==> config.mk <==
export PLATFORM = asap7
export DESIGN_NAME = btn_conditioner_flat
export DESIGN_NICKNAME = d
export VERILOG_FILES = /design/src/rtl/btn_conditioner_if.sv /design/src/rtl/btn_conditioner.sv /design/src/flat_wrapper.sv
export SDC_FILE = /design/constraint.sdc
export NUM_CORES = 1
export LEC_CHECK = 0
export BUFFER_PORTS_ARGS = -buffer_cell BUFx2_ASAP7_75t_R
export CAP_MARGIN = 20
export CORE_MARGIN = 2.5
export CORE_UTILIZATION = 34
export CORNER = TC
export DETAILED_ROUTE_END_ITERATION = 7
export PLACE_DENSITY = 0.51
export SYNTH_ARGS = -nofsm -noshare
export SYNTH_HDL_FRONTEND = slang
export SYNTH_SLANG_ARGS = --single-unit
==> constraint.sdc <==
# times in ps, capacitances in fF
create_clock -name clk_100mhz -period 1125 [get_ports clk_100mhz]
set_input_delay 56.25 -clock clk_100mhz [delete_from_list [all_inputs] [get_ports clk_100mhz]]
set_output_delay 56.25 -clock clk_100mhz [all_outputs]
set_load 0.5 [all_outputs]
==> src/rtl/btn_conditioner_if.sv <==
// Button conditioner bundle: the 1 kHz tick, the two raw buttons and the
// conditioned outputs (debounced levels and one-cycle request pulses).
//   tick_1khz      : one-cycle strobe at 1 kHz, synchronous to the system clock
//   btn_accel_raw  : raw accelerate button, asynchronous, active-high
//   btn_decel_raw  : raw decelerate button, asynchronous, active-high
//   accel_level    : debounced accelerate level
//   decel_level    : debounced decelerate level
//   accel_pulse    : one-cycle accelerate request
//   decel_pulse    : one-cycle decelerate request
// master drives the tick and raw buttons; slave is the conditioner itself.
interface btn_conditioner_if;
    logic tick_1khz;
    logic btn_accel_raw;
    logic btn_decel_raw;
    logic accel_level;
    logic decel_level;
    logic accel_pulse;
    logic decel_pulse;

    modport master (
        output tick_1khz, btn_accel_raw, btn_decel_raw,
        input  accel_level, decel_level, accel_pulse, decel_pulse
    );

    modport slave (
        input  tick_1khz, btn_accel_raw, btn_decel_raw,
        output accel_level, decel_level, accel_pulse, decel_pulse
    );
endinterface

==> src/rtl/btn_conditioner.sv <==
// Two-channel push-button conditioner (accelerate / decelerate).
// Each raw button is synchronised, debounced on the 1 kHz tick and fed to a
// small press / auto-repeat FSM that emits one-cycle request pulses. A
// channel's pulses are suppressed while the other channel is held.
//   clk_100mhz : sole clock
//   rst_n      : asynchronous active-low reset
//   bus        : btn_conditioner_if.slave (tick, raw buttons, levels, pulses)
// Channel index 0 is accelerate, 1 is decelerate.
module btn_conditioner #(
    parameter int unsigned DEB_TICKS    = 10,
    parameter int unsigned REPEAT_DELAY = 500,
    parameter int unsigned REPEAT_RATE  = 100
) (
    input  logic               clk_100mhz,
    input  logic               rst_n,
    btn_conditioner_if.slave   bus
);

    typedef enum logic [1:0] {
        IDLE   = 2'd0,
        HELD   = 2'd1,
        REPEAT = 2'd2
    } state_e;

    localparam logic [16:0] DEB_K   = 17'(DEB_TICKS);
    localparam logic [16:0] DELAY_K = 17'(REPEAT_DELAY);
    localparam logic [16:0] RATE_K  = 17'(REPEAT_RATE);
    localparam bit          REPEAT_EN = (REPEAT_DELAY != 0);

    logic [1:0]  raw;
    logic [1:0]  sync1_q, sync2_q;
    logic [1:0]  level_q, level_d;
    logic [1:0]  levelDly_q;
    logic [1:0]  pulse_q, pulse_d;
    logic [15:0] debCnt_q  [2];
    logic [15:0] debCnt_d  [2];
    logic [15:0] holdCnt_q [2];
    logic [15:0] holdCnt_d [2];
    state_e      state_q   [2];
    state_e      state_d   [2];

    logic [1:0]  rise, fall, fallNow, pressHit, repeatHit;
    logic [16:0] debInc  [2];
    logic [16:0] holdInc [2];

    assign raw = {bus.btn_decel_raw, bus.btn_accel_raw};

    // Debounce and press/repeat next-state logic for both channels.
    // The release edge is detected one cycle late (from the delayed level),
    // so a repeat that lands on the very tick that drops the level is
    // dropped via fallNow: the release wins over that last repeat.
    always_comb begin
        level_d   = level_q;
        pulse_d   = '0;
        rise      = '0;
        fall      = '0;
        fallNow   = '0;
        pressHit  = '0;
        repeatHit = '0;
        for (int c = 0; c < 2; c++) begin
            debCnt_d[c]  = debCnt_q[c];
            holdCnt_d[c] = holdCnt_q[c];
            state_d[c]   = state_q[c];
            debInc[c]    = {1'b0, debCnt_q[c]} + 17'd1;
            holdInc[c]   = {1'b0, holdCnt_q[c]} + 17'd1;
        end

        for (int c = 0; c < 2; c++) begin
            if (bus.tick_1khz) begin
                if (sync2_q[c] != level_q[c]) begin
                    if (debInc[c] == DEB_K) begin
                        level_d[c]  = sync2_q[c];
                        debCnt_d[c] = '0;
                    end else begin
                        debCnt_d[c] = debInc[c][15:0];
                    end
                end else begin
                    debCnt_d[c] = '0;
                end
            end

            rise[c]    = level_q[c] & ~levelDly_q[c];
            fall[c]    = ~level_q[c] & levelDly_q[c];
            fallNow[c] = level_q[c] & ~level_d[c];

            case (state_q[c])
                IDLE: begin
                    if (rise[c]) begin
                        state_d[c]   = HELD;
                        holdCnt_d[c] = '0;
                        pressHit[c]  = 1'b1;
                    end
                end
                HELD: begin
                    if (fall[c]) begin
                        state_d[c]   = IDLE;
                        holdCnt_d[c] = '0;
                    end else if (bus.tick_1khz) begin
                        if (REPEAT_EN && holdInc[c] == DELAY_K) begin
                            state_d[c]   = REPEAT;
                            holdCnt_d[c] = '0;
                            repeatHit[c] = 1'b1;
                        end else if (holdCnt_q[c] != 16'hFFFF) begin
                            holdCnt_d[c] = holdInc[c][15:0];
                        end
                    end
                end
                REPEAT: begin
                    if (fall[c]) begin
                        state_d[c]   = IDLE;
                        holdCnt_d[c] = '0;
                    end else if (bus.tick_1khz) begin
                        if (holdInc[c] == RATE_K) begin
                            holdCnt_d[c] = '0;
                            repeatHit[c] = 1'b1;
                        end else if (holdCnt_q[c] != 16'hFFFF) begin
                            holdCnt_d[c] = holdInc[c][15:0];
                        end
                    end
                end
                default: begin
                    state_d[c]   = IDLE;
                    holdCnt_d[c] = '0;
                end
            endcase

            // Interlock: nothing fires while the other button is held down,
            // and a suppressed request is simply lost.
            pulse_d[c] = (pressHit[c] | (repeatHit[c] & ~fallNow[c]))
                         & level_q[c] & ~level_q[1 - c];
        end
    end

    // State registers: synchronisers, debounce, FSM and pulse flops.
    always_ff @(posedge clk_100mhz or negedge rst_n) begin
        if (!rst_n) begin
            sync1_q    <= '0;
            sync2_q    <= '0;
            level_q    <= '0;
            levelDly_q <= '0;
            pulse_q    <= '0;
            for (int c = 0; c < 2; c++) begin
                debCnt_q[c]  <= '0;
                holdCnt_q[c] <= '0;
                state_q[c]   <= IDLE;
            end
        end else begin
            sync1_q    <= raw;
            sync2_q    <= sync1_q;
            level_q    <= level_d;
            levelDly_q <= level_q;
            pulse_q    <= pulse_d;
            for (int c = 0; c < 2; c++) begin
                debCnt_q[c]  <= debCnt_d[c];
                holdCnt_q[c] <= holdCnt_d[c];
                state_q[c]   <= state_d[c];
            end
        end
    end

    assign bus.accel_level = level_q[0];
    assign bus.decel_level = level_q[1];
    assign bus.accel_pulse = pulse_q[0];
    assign bus.decel_pulse = pulse_q[1];

endmodule

==> src/flat_wrapper.sv <==
// flat-port wrapper written by rule: the top's interface ports become plain ports
module btn_conditioner_flat 
#(
    parameter int unsigned DEB_TICKS    = 10,
    parameter int unsigned REPEAT_DELAY = 500,
    parameter int unsigned REPEAT_RATE  = 100
)
  (clk_100mhz, rst_n, bus_tick_1khz, bus_btn_accel_raw, bus_btn_decel_raw, bus_accel_level, bus_decel_level, bus_accel_pulse, bus_decel_pulse);
  btn_conditioner_if bus_i ();
  input  logic clk_100mhz;
  input  logic rst_n;
  input wire logic [$bits(bus_i.tick_1khz)-1:0] bus_tick_1khz;
  input wire logic [$bits(bus_i.btn_accel_raw)-1:0] bus_btn_accel_raw;
  input wire logic [$bits(bus_i.btn_decel_raw)-1:0] bus_btn_decel_raw;
  output wire logic [$bits(bus_i.accel_level)-1:0] bus_accel_level;
  output wire logic [$bits(bus_i.decel_level)-1:0] bus_decel_level;
  output wire logic [$bits(bus_i.accel_pulse)-1:0] bus_accel_pulse;
  output wire logic [$bits(bus_i.decel_pulse)-1:0] bus_decel_pulse;
  assign bus_i.tick_1khz = bus_tick_1khz;
  assign bus_i.btn_accel_raw = bus_btn_accel_raw;
  assign bus_i.btn_decel_raw = bus_btn_decel_raw;
  assign bus_accel_level = bus_i.accel_level;
  assign bus_decel_level = bus_i.decel_level;
  assign bus_accel_pulse = bus_i.accel_pulse;
  assign bus_decel_pulse = bus_i.decel_pulse;
  btn_conditioner #(.DEB_TICKS(DEB_TICKS), .REPEAT_DELAY(REPEAT_DELAY), .REPEAT_RATE(REPEAT_RATE)) u_core (.clk_100mhz(clk_100mhz), .rst_n(rst_n), .bus(bus_i));
endmodule
==> results of run 1 <==
-- timing repair --
action / in CTS / in global routing
hold endpoints to repair: 2 / 1
endpoints found under the setup margin: 0 / 0
gates resized for setup: 0 / 0
hold buffers: 2 / 1
-- cells in the mapped netlist, types with 7 or more instances --
| library cell | count |
|---|---|
| OR2x2 | 18 |
| OA21x2 | 28 |
| NAND2x1 | 31 |
| AOI211x1 | 7 |
| INVx1 | 44 |
| OA211x2 | 12 |
| OR5x1 | 11 |
| BUFx2 | 23 |
| AND3x1 | 21 |
| NOR2x1 | 17 |
| OAI21x1 | 38 |
| AO21x1 | 28 |
| DFFASRHQNx1 | 78 |
| OR4x1 | 23 |
| OR3x1 | 40 |
| AND4x1 | 11 |
-- cell families (layout without fill, tap and decap cells) --
| logic type | count (synthesis) | in the layout | synth area share |
|---|---|---|---|
| compound gates | 137 | 137 | 0.227 |
| xor+xnor | 6 | 6 | 0.0140 |
| simple gates | 193 | 193 | 0.267 |
| buf+inv | 72 | 72 | 0.0612 |
| flops | 78 | 78 | 0.430 |
| other cells | 1 | 78 | 0.000636 |
-- state kept, by name, indices dropped and copies added, names as in the netlist --
| name | count |
|---|---|
| u_core.state_q | 4 |
| u_core.debCnt_q | 32 |
| u_core.sync1_q | 2 |
| u_core.pulse_q | 2 |
| u_core.sync2_q | 2 |
| u_core.level_q | 2 |
| u_core.holdCnt_q | 32 |
| u_core.levelDly_q | 2 |
-- per-layer routing --
layer	vias up	track usage	share of wire	wire, um
M1	1827	-	-	-
M2	2741	0.103	0.43	542
M3	158	0.0803	0.49	613
M4	12	0.0140	0.061	77
M5	0	0.00989	0.017	21
M6	0	0	0	0
M7	-	0	0	0
-- per-stage QoR --
| stage | utilization | hold WS (ps) | std cells | power [mW] | setup slack, ps |
|---|---|---|---|---|---|
| finish | 0.387 | 6.88 | 666 | 0.202 | 647 |
| global route | 0.387 | 1.44 | 666 | 0.211 | 621 |
| CTS | 0.387 | 2.06 | 665 | 0.204 | 650 |
| detailed placement | 0.377 | 48.0 | 647 | 0.150 | 651 |
| global placement | 0.377 | 48.0 | 647 | 0.149 | 662 |
| floorplan | - | 35.1 | 564 | 0.147 | 728 |
-- power by group --
part / switching [mW] / total [mW] / internal, mW / leakage (nW)
registers: 0.0171 / 0.0841 / 0.0670 / 11.7
logic: 0.0386 / 0.0637 / 0.0251 / 37.2
clock network: 0.0302 / 0.0539 / 0.0237 / 2.10
-- worst max-delay path by stage --
stage,start,end,cells past startpoint
2_1_floorplan,u_core.holdCnt_q[1],u_core.holdCnt_q[1],9
3_3_place_gp,u_core.level_q[1],u_core.holdCnt_q[2],7
3_5_place_dp,u_core.level_q[1],u_core.holdCnt_q[12],7
4_1_cts,u_core.level_q[1],u_core.holdCnt_q[12],7
5_1_grt,u_core.level_q[1],u_core.holdCnt_q[12],7
6_report,u_core.level_q[1],u_core.holdCnt_q[12],7
-- worst register-to-register path: stages (launching register included) --
cell         delay, ps
DFFASRHQNx1         76
INVx1               41
NOR2x1              31
OA22x2              32
AOI211x1            93
INVx1              101
NAND2x2             51
AND3x1              34
-- layout by cell type (no fill, tap or decap), drive strengths merged --
cell type	instances
NOR3	3
OA21	28
DFFASRHQN	78
TIEHI	78
AND3	21
AO21	28
OR3	41
INV	48
OAI21	38
AOI21	5
OR2	20
AOI211	7
AND2	5
AO221	1
AND4	11
OR5	13
OA22	4
AO32	5
BUF	24
OAI22	5
OR4	24
AOI22	3
OA31	1
AND5	5
XOR2	2
NAND2	33
OA211	12
NOR2	17
XNOR2	4
-- layout make-up --
type	instances	area (sq um)
clock buffers	12	1.37
clock inverters	4	0.350
fillers	988	119
inverters	44	1.92
multi-input cells	336	35.0
flip-flops and latches	78	29.6
well taps	102	2.97
tie cells	78	3.41
repair buffers	12	0.889
==> summary.txt, run 1 <==
CTS tree -> done
TritonCTS Buffers -> 9
Largest net degree at the start of global routing -> 46
CTS sink cnt -> 78
Worst path arrival time -> 524 ps
Syn Inst Count -> 487
Total gr overflow -> 0
Worst Min Path Start -> bus_btn_accel_raw
Number of global-route vias before repair -> 4310
Worst-path cell chain -> INVx1 -> NOR2x1 -> OA22x2 -> AOI211x1 -> INVx1 -> NAND2x2 -> AND3x1
RSZ-0062 raised after global routing -> false
Final ANT Viol Nets -> 0
Post-layout min period -> 478 ps
Max transition margin -> 0.369
Area grow syn2layout -> 9.68%
Ranking of synthesized cells by area -> DFFASRHQNx1, OAI21x1, OR3x1
Fin crit share -> 0.425
Detail Placement HPWL -> 859 um
Skew-Pair Late Insertion Delay -> 65 ps
Setup-failing EPs final -> 0
Max IR drop VDD -> 0.736 mV
Sequential area share after synthesis -> 0.430
R2r worst-path depth -> 7
I/O pin cnt -> 9
Worst Hold Class -> input pin to flop
ANT cells -> 0
Die width -> 19.2 um
Cell variety after synth -> 36
Routed WL per cell -> 1.88 um
Worst min-delay path endpoint -> u_core.sync1_q[0]
Post-CTS Setup Repair Bufs -> 0
Worst slew pin tran -> 202 ps
Max incr delay on CP -> 97 ps
Reg-to-Reg End -> u_core.holdCnt_q[12]
Critical path class -> flop to flop
Die area -> 370 sq um
CP endpoint kind -> flop
Clock Tree Buf Depth -> 2
Warnings, synthesis -> 1
Vias per cell -> 7.11
Maxcap violations -> 0
CP most frequent cell -> INVx1
Core Rows -> 51
Async SR Flop Fraction -> 1.00
Total GRT Usage -> 0.0425
Final setup TNS -> 0 ps
#FFs+latches synth -> 78
H-tree depth -> 3
Most area-hungry cell type in the Yosys netlist -> DFFASRHQNx1
Worst Hold Path Cells -> 2
Top delay family on crit path -> buffers and inverters
Dominant synthesized flop cell -> DFFASRHQNx1
Initial DRC count -> 99
Static Leak -> 50.9 nW
Post-Syn Area -> 68.8 sq um
# nets final -> 564
Worst Path Buf+Inv -> 2
Slew Viols, Final -> 0
Worst setup SP type -> flop
R2r startpoint -> u_core.level_q[1]
1st-pass router iterations -> 3
Critical Path Fanout Max -> 19
Die height -> 19.2 um
Remaining DRCs -> 0
Routed via count -> 4738
Syn_area_per_cell -> 0.141 sq um
Share of layout cells above drive strength 1 -> 0.195
Max Clock Skew -> 4.73 ps
Hold Vio Cnt, Final -> 0
R2R setup slack -> 647 ps
First-pass GRT wire length -> 2.10 mm
IO buf count -> 8
CP max stage cell -> INVx1
Clock Pin Slew Worst Setup and Hold Paths -> 25 ps
WP data required -> 1172 ps
Starting Density -> 0.353
Maximum operating frequency -> 2.09 GHz
Outcome -> finished clean
Placeable Area -> 195 sq um
GP Congestion -> 0.528
Root Buffer -> BUFx4
Top-area cell type share of the netlist area -> 0.430
Placed cell area -> 73.5 sq um
Design Area, Final -> 75.5 sq um
Routed wire length -> 1.25 mm
P per Cell Area -> 2670 nW/um^2
No activity file was read; power rests on OpenSTA's default activity.
==> inputs of run 2 (changes only) <==
Settings changed: PLACE_DENSITY 0.51 to 0.53.
Clock period 1125 ps to 400 ps, I/O delays scaled along.
==> run 2 against run 1 <==
Against the previous run: worst hold slack got worse by 1.5 ps; sequential share of layout area decreased by 1.8 points; clock skew shrank 0.066 ps; routed wire length increased by 1.4%; worst setup slack got worse by 620 ps; clock-buffer cell count up 1; cell count rose by 6.0%; critical endpoint is now u_core.holdCnt_q[25]; largest cell class unchanged.
==> summary.txt, run 2 (synthesis results as in run 1) <==
Clock Pin Slew Worst Setup and Hold Paths -> 24 ps (was 25 ps)
Static Leak -> 57.2 nW (was 50.9 nW)
Fill cells -> 975 (was 988)
Die area -> 370 sq um (unchanged)
Total gr overflow -> 0 (unchanged)
Clock Tree Buf Depth -> 2 (unchanged)
Power share of the clock group -> 0.263 (was 0.267)
Fin crit share -> 0.942 (was 0.425)
Max IR drop VDD -> 2.00 mV (was 0.736 mV)
Placed cell area -> 76.5 sq um (was 73.5 sq um)
CTS tree -> done (unchanged)
Core Rows -> 51 (unchanged)
Starting Density -> 0.353 (unchanged)
Worst-path cell chain -> OR5x2 -> OR3x2 -> OR5x1 -> AOI211x1 -> OA22x2 -> NAND2x2 -> OA211x2 (was INVx1 -> NOR2x1 -> OA22x2 -> AOI211x1 -> INVx1 -> NAND2x2 -> AND3x1)
Hold_ws -> 5.34 ps (was 6.88 ps)
Routed wire length -> 1.27 mm (was 1.25 mm)
Root Buffer -> BUFx4 (unchanged)
Largest regs -> u_core.debCnt_q (32), u_core.holdCnt_q (32), u_core.state_q (4) (unchanged)
ANT cells -> 0 (unchanged)
GP Congestion -> 0.518 (was 0.528)
Post-layout min period -> 377 ps (was 478 ps)
Hold Vio Cnt, Final -> 0 (unchanged)
Outcome -> finished clean (unchanged)
Critical path class -> flop to flop (unchanged)
Largest net degree at the start of global routing -> 45 (was 46)
Final ANT Viol Nets -> 0 (unchanged)
CTS sink cnt -> 78 (unchanged)
Design Area, Final -> 79.1 sq um (was 75.5 sq um)
Max transition margin -> 0.607 (was 0.369)
Max Clock Skew -> 4.67 ps (was 4.73 ps)
# nets final -> 605 (was 564)
First-pass GRT wire length -> 2.10 mm (about the same)
Initial DRC count -> 171 (was 99)
1st-pass router iterations -> 2 (was 3)
Final worst setup slack -> 23.1 ps (was 647 ps)
Slew Viols, Final -> 0 (unchanged)
IO buf count -> 8 (unchanged)
Total GRT Usage -> 0.0424 (was 0.0425)
Top delay family on crit path -> simple AND/OR/NAND/NOR gates (was buffers and inverters)
TritonCTS Buffers -> 9 (unchanged)
Int Pwr -> 364 uW (was 116 uW)
I/O pin cnt -> 9 (unchanged)
Maxcap violations -> 0 (unchanged)
Placeable Area -> 195 sq um (unchanged)
Skew-Pair Late Insertion Delay -> 65 ps (about the same)
Remaining DRCs -> 0 (unchanged)
Worst slew pin tran -> 126 ps (was 202 ps)
DP Worst Slack -> 28.6 ps (was 651 ps)
Max incr delay on CP -> 66 ps (was 97 ps)
Area grow syn2layout -> 15.0% (was 9.68%)
WP data required -> 459 ps (was 1172 ps)
Setup-failing EPs final -> 0 (unchanged)
Most frequent cells in the layout -> DFFASRHQNx1, TIEHIx1, INVx1 (unchanged)
Net Sw Power -> 245 uW (was 86.0 uW)
Seq pwr share -> 0.354 (was 0.417)
Worst Hold Class -> input pin to flop (unchanged)
Number of global-route vias before repair -> 4448 (was 4310)
Comb pwr share -> 0.383 (was 0.316)
Net Sw Frac -> 0.403 (was 0.426)
# hold bufs at CTS -> 11 (was 2)
Share of layout cells above drive strength 1 -> 0.248 (was 0.195)
Detail Placement HPWL -> 882 um (was 859 um)
Critical Path Fanout Max -> 12 (was 19)
P per Cell Area -> 7700 nW/um^2 (was 2670 nW/um^2)
CP max stage cell -> OR5x1 (was INVx1)
Final setup TNS -> 0 ps (unchanged)
Routed via count -> 4913 (was 4738)
Resize count post-CTS -> 0 (unchanged)
H-tree depth -> 3 (unchanged)
Die height -> 19.2 um (unchanged)
CP endpoint kind -> flop (unchanged)
RSZ-0062 raised after global routing -> false (unchanged)
Worst setup SP type -> flop (unchanged)
Maximum operating frequency -> 2.65 GHz (was 2.09 GHz)
Routed WL per cell -> 1.80 um (was 1.88 um)
Die width -> 19.2 um (unchanged)
Worst path arrival time -> 436 ps (was 524 ps)
Vias per cell -> 6.96 (was 7.11)
Worst Path Buf+Inv -> 0 (was 2)
Post-CTS Setup Repair Bufs -> 0 (unchanged)
-- run 2: changes by cell type in the layout (fill, tap and decap cells not counted), sizes merged --
cell | previous run | this run
BUF | 24 | 66
INV | 48 | 46
-- run 2: per-layer routing --
metal / up-vias / GRT usage / wire [um]
M2: 2806 / 0.103 / 548
M1: 1908 / - / -
M5: 0 / 0.0129 / 25
M6: 0 / 0 / 0
M4: 17 / 0.0101 / 76
M3: 182 / 0.0803 / 621
M7: - / 0 / 0
-- run 2: cell type report --
class | instances | area [sq um] | area share
multi-input cells | 336 | 35.0 | 0.442
clock inverters | 2 | 0.146 | 0.00184
flip-flops and latches | 78 | 29.6 | 0.374
inverters | 44 | 1.92 | 0.0243
clock buffers | 13 | 1.68 | 0.0212
repair buffers | 53 | 4.42 | 0.0559
tie cells | 78 | 3.41 | 0.0431
well taps | 102 | 2.97 | 0.0376
-- run 2: per-stage QoR --
stage | util | cells | total power [mW]
global route | 0.406 | 706 | 0.635
detailed placement | 0.393 | 680 | 0.451
floorplan | - | 564 | 0.413
finish | 0.406 | 706 | 0.609
CTS | 0.406 | 706 | 0.612
global placement | 0.393 | 680 | 0.449
-- run 2: worst reg2reg max path: stages (launching register included) --
cell and delay [ps]:
DFFASRHQNx1 64, OR5x2 60, OR3x2 45, OR5x1 67, AOI211x1 25, OA22x2 38
NAND2x2 25, OA211x2 49
-- run 2: power by group through the flow --
stage	clock, mW	combinational (mW)	sequential (mW)
6_report	0.160	0.233	0.216
5_1_grt	0.171	0.246	0.218
4_1_cts	0.163	0.233	0.216
3_5_place_dp	0	0.231	0.220
3_3_place_gp	0	0.229	0.221
2_1_floorplan	0	0.189	0.223
-- run 2: worst paths after layout --
check / from / cells after the start / endpoint / slack, ps
worst max-delay path: u_core.holdCnt_q[20] / 7 / u_core.holdCnt_q[25] / 23
worst min-delay path: bus_btn_decel_raw / 4 / u_core.sync1_q[1] / 5
worst max register to register: u_core.holdCnt_q[20] / 7 / u_core.holdCnt_q[25] / 23
worst min register to register: u_core.sync1_q[1] / 1 / u_core.sync2_q[1] / 46
max in group asynchronous: rst_n / 5 / u_core.holdCnt_q[11] / 297
min in group asynchronous: rst_n / 4 / u_core.debCnt_q[0] / 14
==> inputs of run 3 (changes only) <==
Settings changed: ABC_AREA from default to 1, PLACE_DENSITY 0.53 to 0.52.
==> run 3 against run 2 <==
Against the previous run: routed wire length increased by 24%; cell count increased by 27%; fmax decreased by 0.67%; non-clock buffer count decreased by 6; design area increased by 23%; worst hold slack improved by 5.2 ps; synthesized cell count increased by 35%; register-to-register slack got worse by 3 ps; critical endpoint is now u_core.holdCnt_q[6]; largest cell class unchanged.
==> summary.txt, run 3 <==
Outcome -> finished clean (unchanged)
Clock Tree Buf Depth -> 2 (unchanged)
Ranking of synthesized cells by instance count -> NOR2x1, INVx1, NAND2x1, DFFASRHQNx1, OAI21x1 (was DFFASRHQNx1, INVx1, OR3x1, OAI21x1, NAND2x1)
Cell variety after synth -> 33 (was 36)
Static Leak -> 70.2 nW (was 57.2 nW)
Vias per cell -> 6.37 (was 6.96)
Hold Vio Cnt, Final -> 0 (unchanged)
Most frequent cells in the layout -> NOR2x1, INVx1, NAND2x1 (was DFFASRHQNx1, TIEHIx1, INVx1)
Final setup TNS -> 0 ps (unchanged)
IO buf count -> 8 (unchanged)
Placed cell area -> 94.1 sq um (was 76.5 sq um)
Starting Density -> 0.347 (was 0.353)
Warnings, synthesis -> 1 (unchanged)
P per Cell Area -> 7000 nW/um^2 (was 7700 nW/um^2)
Top-area cell type share of the netlist area -> 0.344 (was 0.430)
Max Clock Skew -> 5.04 ps (was 4.67 ps)
Critical Path Fanout Max -> 9 (was 12)
Die width -> 20.9 um (was 19.2 um)
CP endpoint kind -> flop (unchanged)
Syn Inst Count -> 658 (was 487)
I/O pin cnt -> 9 (unchanged)
Area grow syn2layout -> 12.8% (was 15.0%)
H-tree depth -> 3 (unchanged)
Routed WL per cell -> 1.76 um (was 1.80 um)
Most common cell in the netlist -> NOR2x1 (was DFFASRHQNx1)
Share of layout cells above drive strength 1 -> 0.182 (was 0.248)
Dominant synthesized flop cell -> DFFASRHQNx1 (unchanged)
Detail Placement HPWL -> 1.19 mm (was 882 um)
Worst path arrival time -> 425 ps (was 436 ps)
Largest net degree at the start of global routing -> 36 (was 45)
Routed via count -> 5715 (was 4913)
Post-layout min period -> 380 ps (was 377 ps)
CTS sink cnt -> 78 (unchanged)
Root Buffer -> BUFx4 (unchanged)
Core Rows -> 58 (was 51)
Worst Hold Class -> input pin to asynchronous set/reset pin (was input pin to flop)
Sequential area share after synthesis -> 0.344 (was 0.430)
GP Congestion -> 0.559 (was 0.518)
Initial DRC count -> 101 (was 171)
1st-pass router iterations -> 4 (was 2)
Tot Pwr -> 679 uW (was 609 uW)
Slew Viols, Final -> 0 (unchanged)
Maxcap violations -> 0 (unchanged)
CTS tree -> done (unchanged)
Die height -> 20.9 um (was 19.2 um)
# nets final -> 781 (was 605)
First-pass GRT wire length -> 2.65 mm (was 2.10 mm)
Critical path class -> flop to flop (unchanged)
ANT cells -> 0 (unchanged)
Fill cells -> 1235 (was 975)
Async SR Flop Fraction -> 1.00 (unchanged)
Worst setup SP type -> flop (unchanged)
Most area-hungry cell type in the Yosys netlist -> DFFASRHQNx1 (unchanged)
Clock Pin Slew Worst Setup and Hold Paths -> 27 ps (was 24 ps)
Most common cell after layout, fill and taps aside -> NOR2x1
Total GRT Usage -> 0.0452 (was 0.0424)
#FFs+latches synth -> 78 (unchanged)
Skew-Pair Late Insertion Delay -> 66 ps (was 65 ps)
Max transition margin -> 0.588 (was 0.607)
WP data required -> 445 ps (was 459 ps)
Total gr overflow -> 0 (unchanged)
Setup-failing EPs final -> 0 (unchanged)
TritonCTS Buffers -> 9 (unchanged)
Largest regs -> u_core.debCnt_q (32), u_core.holdCnt_q (32), u_core.state_q (4) (unchanged)
Resize count post-CTS -> 0 (unchanged)
Number of global-route vias before repair -> 5597 (was 4448)
Max IR drop VDD -> 2.60 mV (was 2.00 mV)
Maximum operating frequency -> 2.64 GHz (was 2.65 GHz)
Remaining DRCs -> 0 (unchanged)
Design Area, Final -> 97.1 sq um (was 79.1 sq um)
Final ANT Viol Nets -> 0 (unchanged)
Placeable Area -> 248 sq um (was 195 sq um)
Worst slew pin tran -> 132 ps (was 126 ps)
Fin crit share -> 0.949 (was 0.942)
Die area -> 437 sq um (was 370 sq um)
Syn_area_per_cell -> 0.131 sq um (was 0.141 sq um)
Routed wire length -> 1.58 mm (was 1.27 mm)
Post-Syn Area -> 86.0 sq um (was 68.8 sq um)
RSZ-0062 raised after global routing -> false (unchanged)
Ranking of synthesized cells by area -> DFFASRHQNx1, NOR2x1, NAND2x1 (was DFFASRHQNx1, OAI21x1, OR3x1)
run 3: cell count changes after synthesis, sizes merged, moves of 19 or more:
cell and change:
NAND3 +19, OR3 -36, OA21 -24, OAI22 +27, NAND2 +57, AOI21 +23
OR4 -20, NOR2 +93, INV +52
run 3: kinds of logic (layout without fill, tap and decap cells):
family,Yosys count,count (layout),share of synthesized area
simple gates,288,288,0.335
compound gates,157,157,0.213
buf+inv,113,159,0.0680
flops,78,78,0.344
xor+xnor,21,21,0.0393
other cells,1,78,0.000508
run 3: final cells by class:
type,instances,area (sq um),share of cell area
Inverter,96,4.26,0.0439
Tie cell,78,3.41,0.0351
Clock inverter,4,0.321,0.00330
Clock buffer,12,1.50,0.0155
Multi-Input combinational cell,466,50.6,0.521
Sequential cell,78,29.6,0.305
Timing Repair Buffer,47,4.05,0.0418
Tap cell,116,3.38,0.0348
run 3: repair_timing:
action | CTS | global route
setup buffers | 0 | 2
endpoints found under the setup margin | 0 | 8
hold endpoints to repair | 30 | 0
hold buffers | 12 | 0
run 3: path summary, 6_finish.rpt:
path                                          start             endpoint  slack [ps]  depth (start not counted)
worst max-delay path            u_core.holdCnt_q[3]  u_core.holdCnt_q[6]          20                         11
worst min-delay path                          rst_n  u_core.debCnt_q[12]          11                          4
worst max register to register  u_core.holdCnt_q[3]  u_core.holdCnt_q[6]          20                         11
worst min register to register    u_core.sync1_q[1]    u_core.sync2_q[1]          46                          1
max in group asynchronous                     rst_n  u_core.debCnt_q[27]         333                          4
min in group clk_100mhz               bus_tick_1khz    u_core.state_q[0]          17                          5
run 3: routing by layer:
metal	track usage	wire [um]	up-vias
M1	-	-	2312
M2	0.110	693	3241
M3	0.0910	787	146
M4	0.00826	74	16
M5	0.00983	21	0
M6	0	0	0
M7	0	0	-
run 3: critical path, stage by stage, from the launching register on:
cell and delay, ps:
DFFASRHQNx1 86, NOR2x2 25, NAND3x1 32, NOR2x2 27, NAND2x2 18, XNOR2x2 41, NAND2x2 14, NOR2x2 18
AOI21x1 24, AOI21x1 20, BUFx3 35, OAI22x1 16
run 3: where the power goes:
part           total, mW  internal, mW  switching, mW
clock              0.160        0.0740         0.0857
combinational      0.318         0.111          0.206
sequential         0.202         0.178         0.0240
total              0.679         0.363          0.316
run 3: metrics by stage:
stage | setup WS (ps) | hold slack, ps | std cells | util
6_report | 20.5 | 10.6 | 897 | 0.392
5_1_grt | 4.39 | 12.0 | 897 | 0.392
4_1_cts | 16.2 | 11.2 | 895 | 0.391
3_5_place_dp | 17.2 | 25.7 | 867 | 0.380
3_3_place_gp | 19.7 | 25.6 | 867 | 0.380
2_1_floorplan | 22.0 | -1.16 | 735 | -
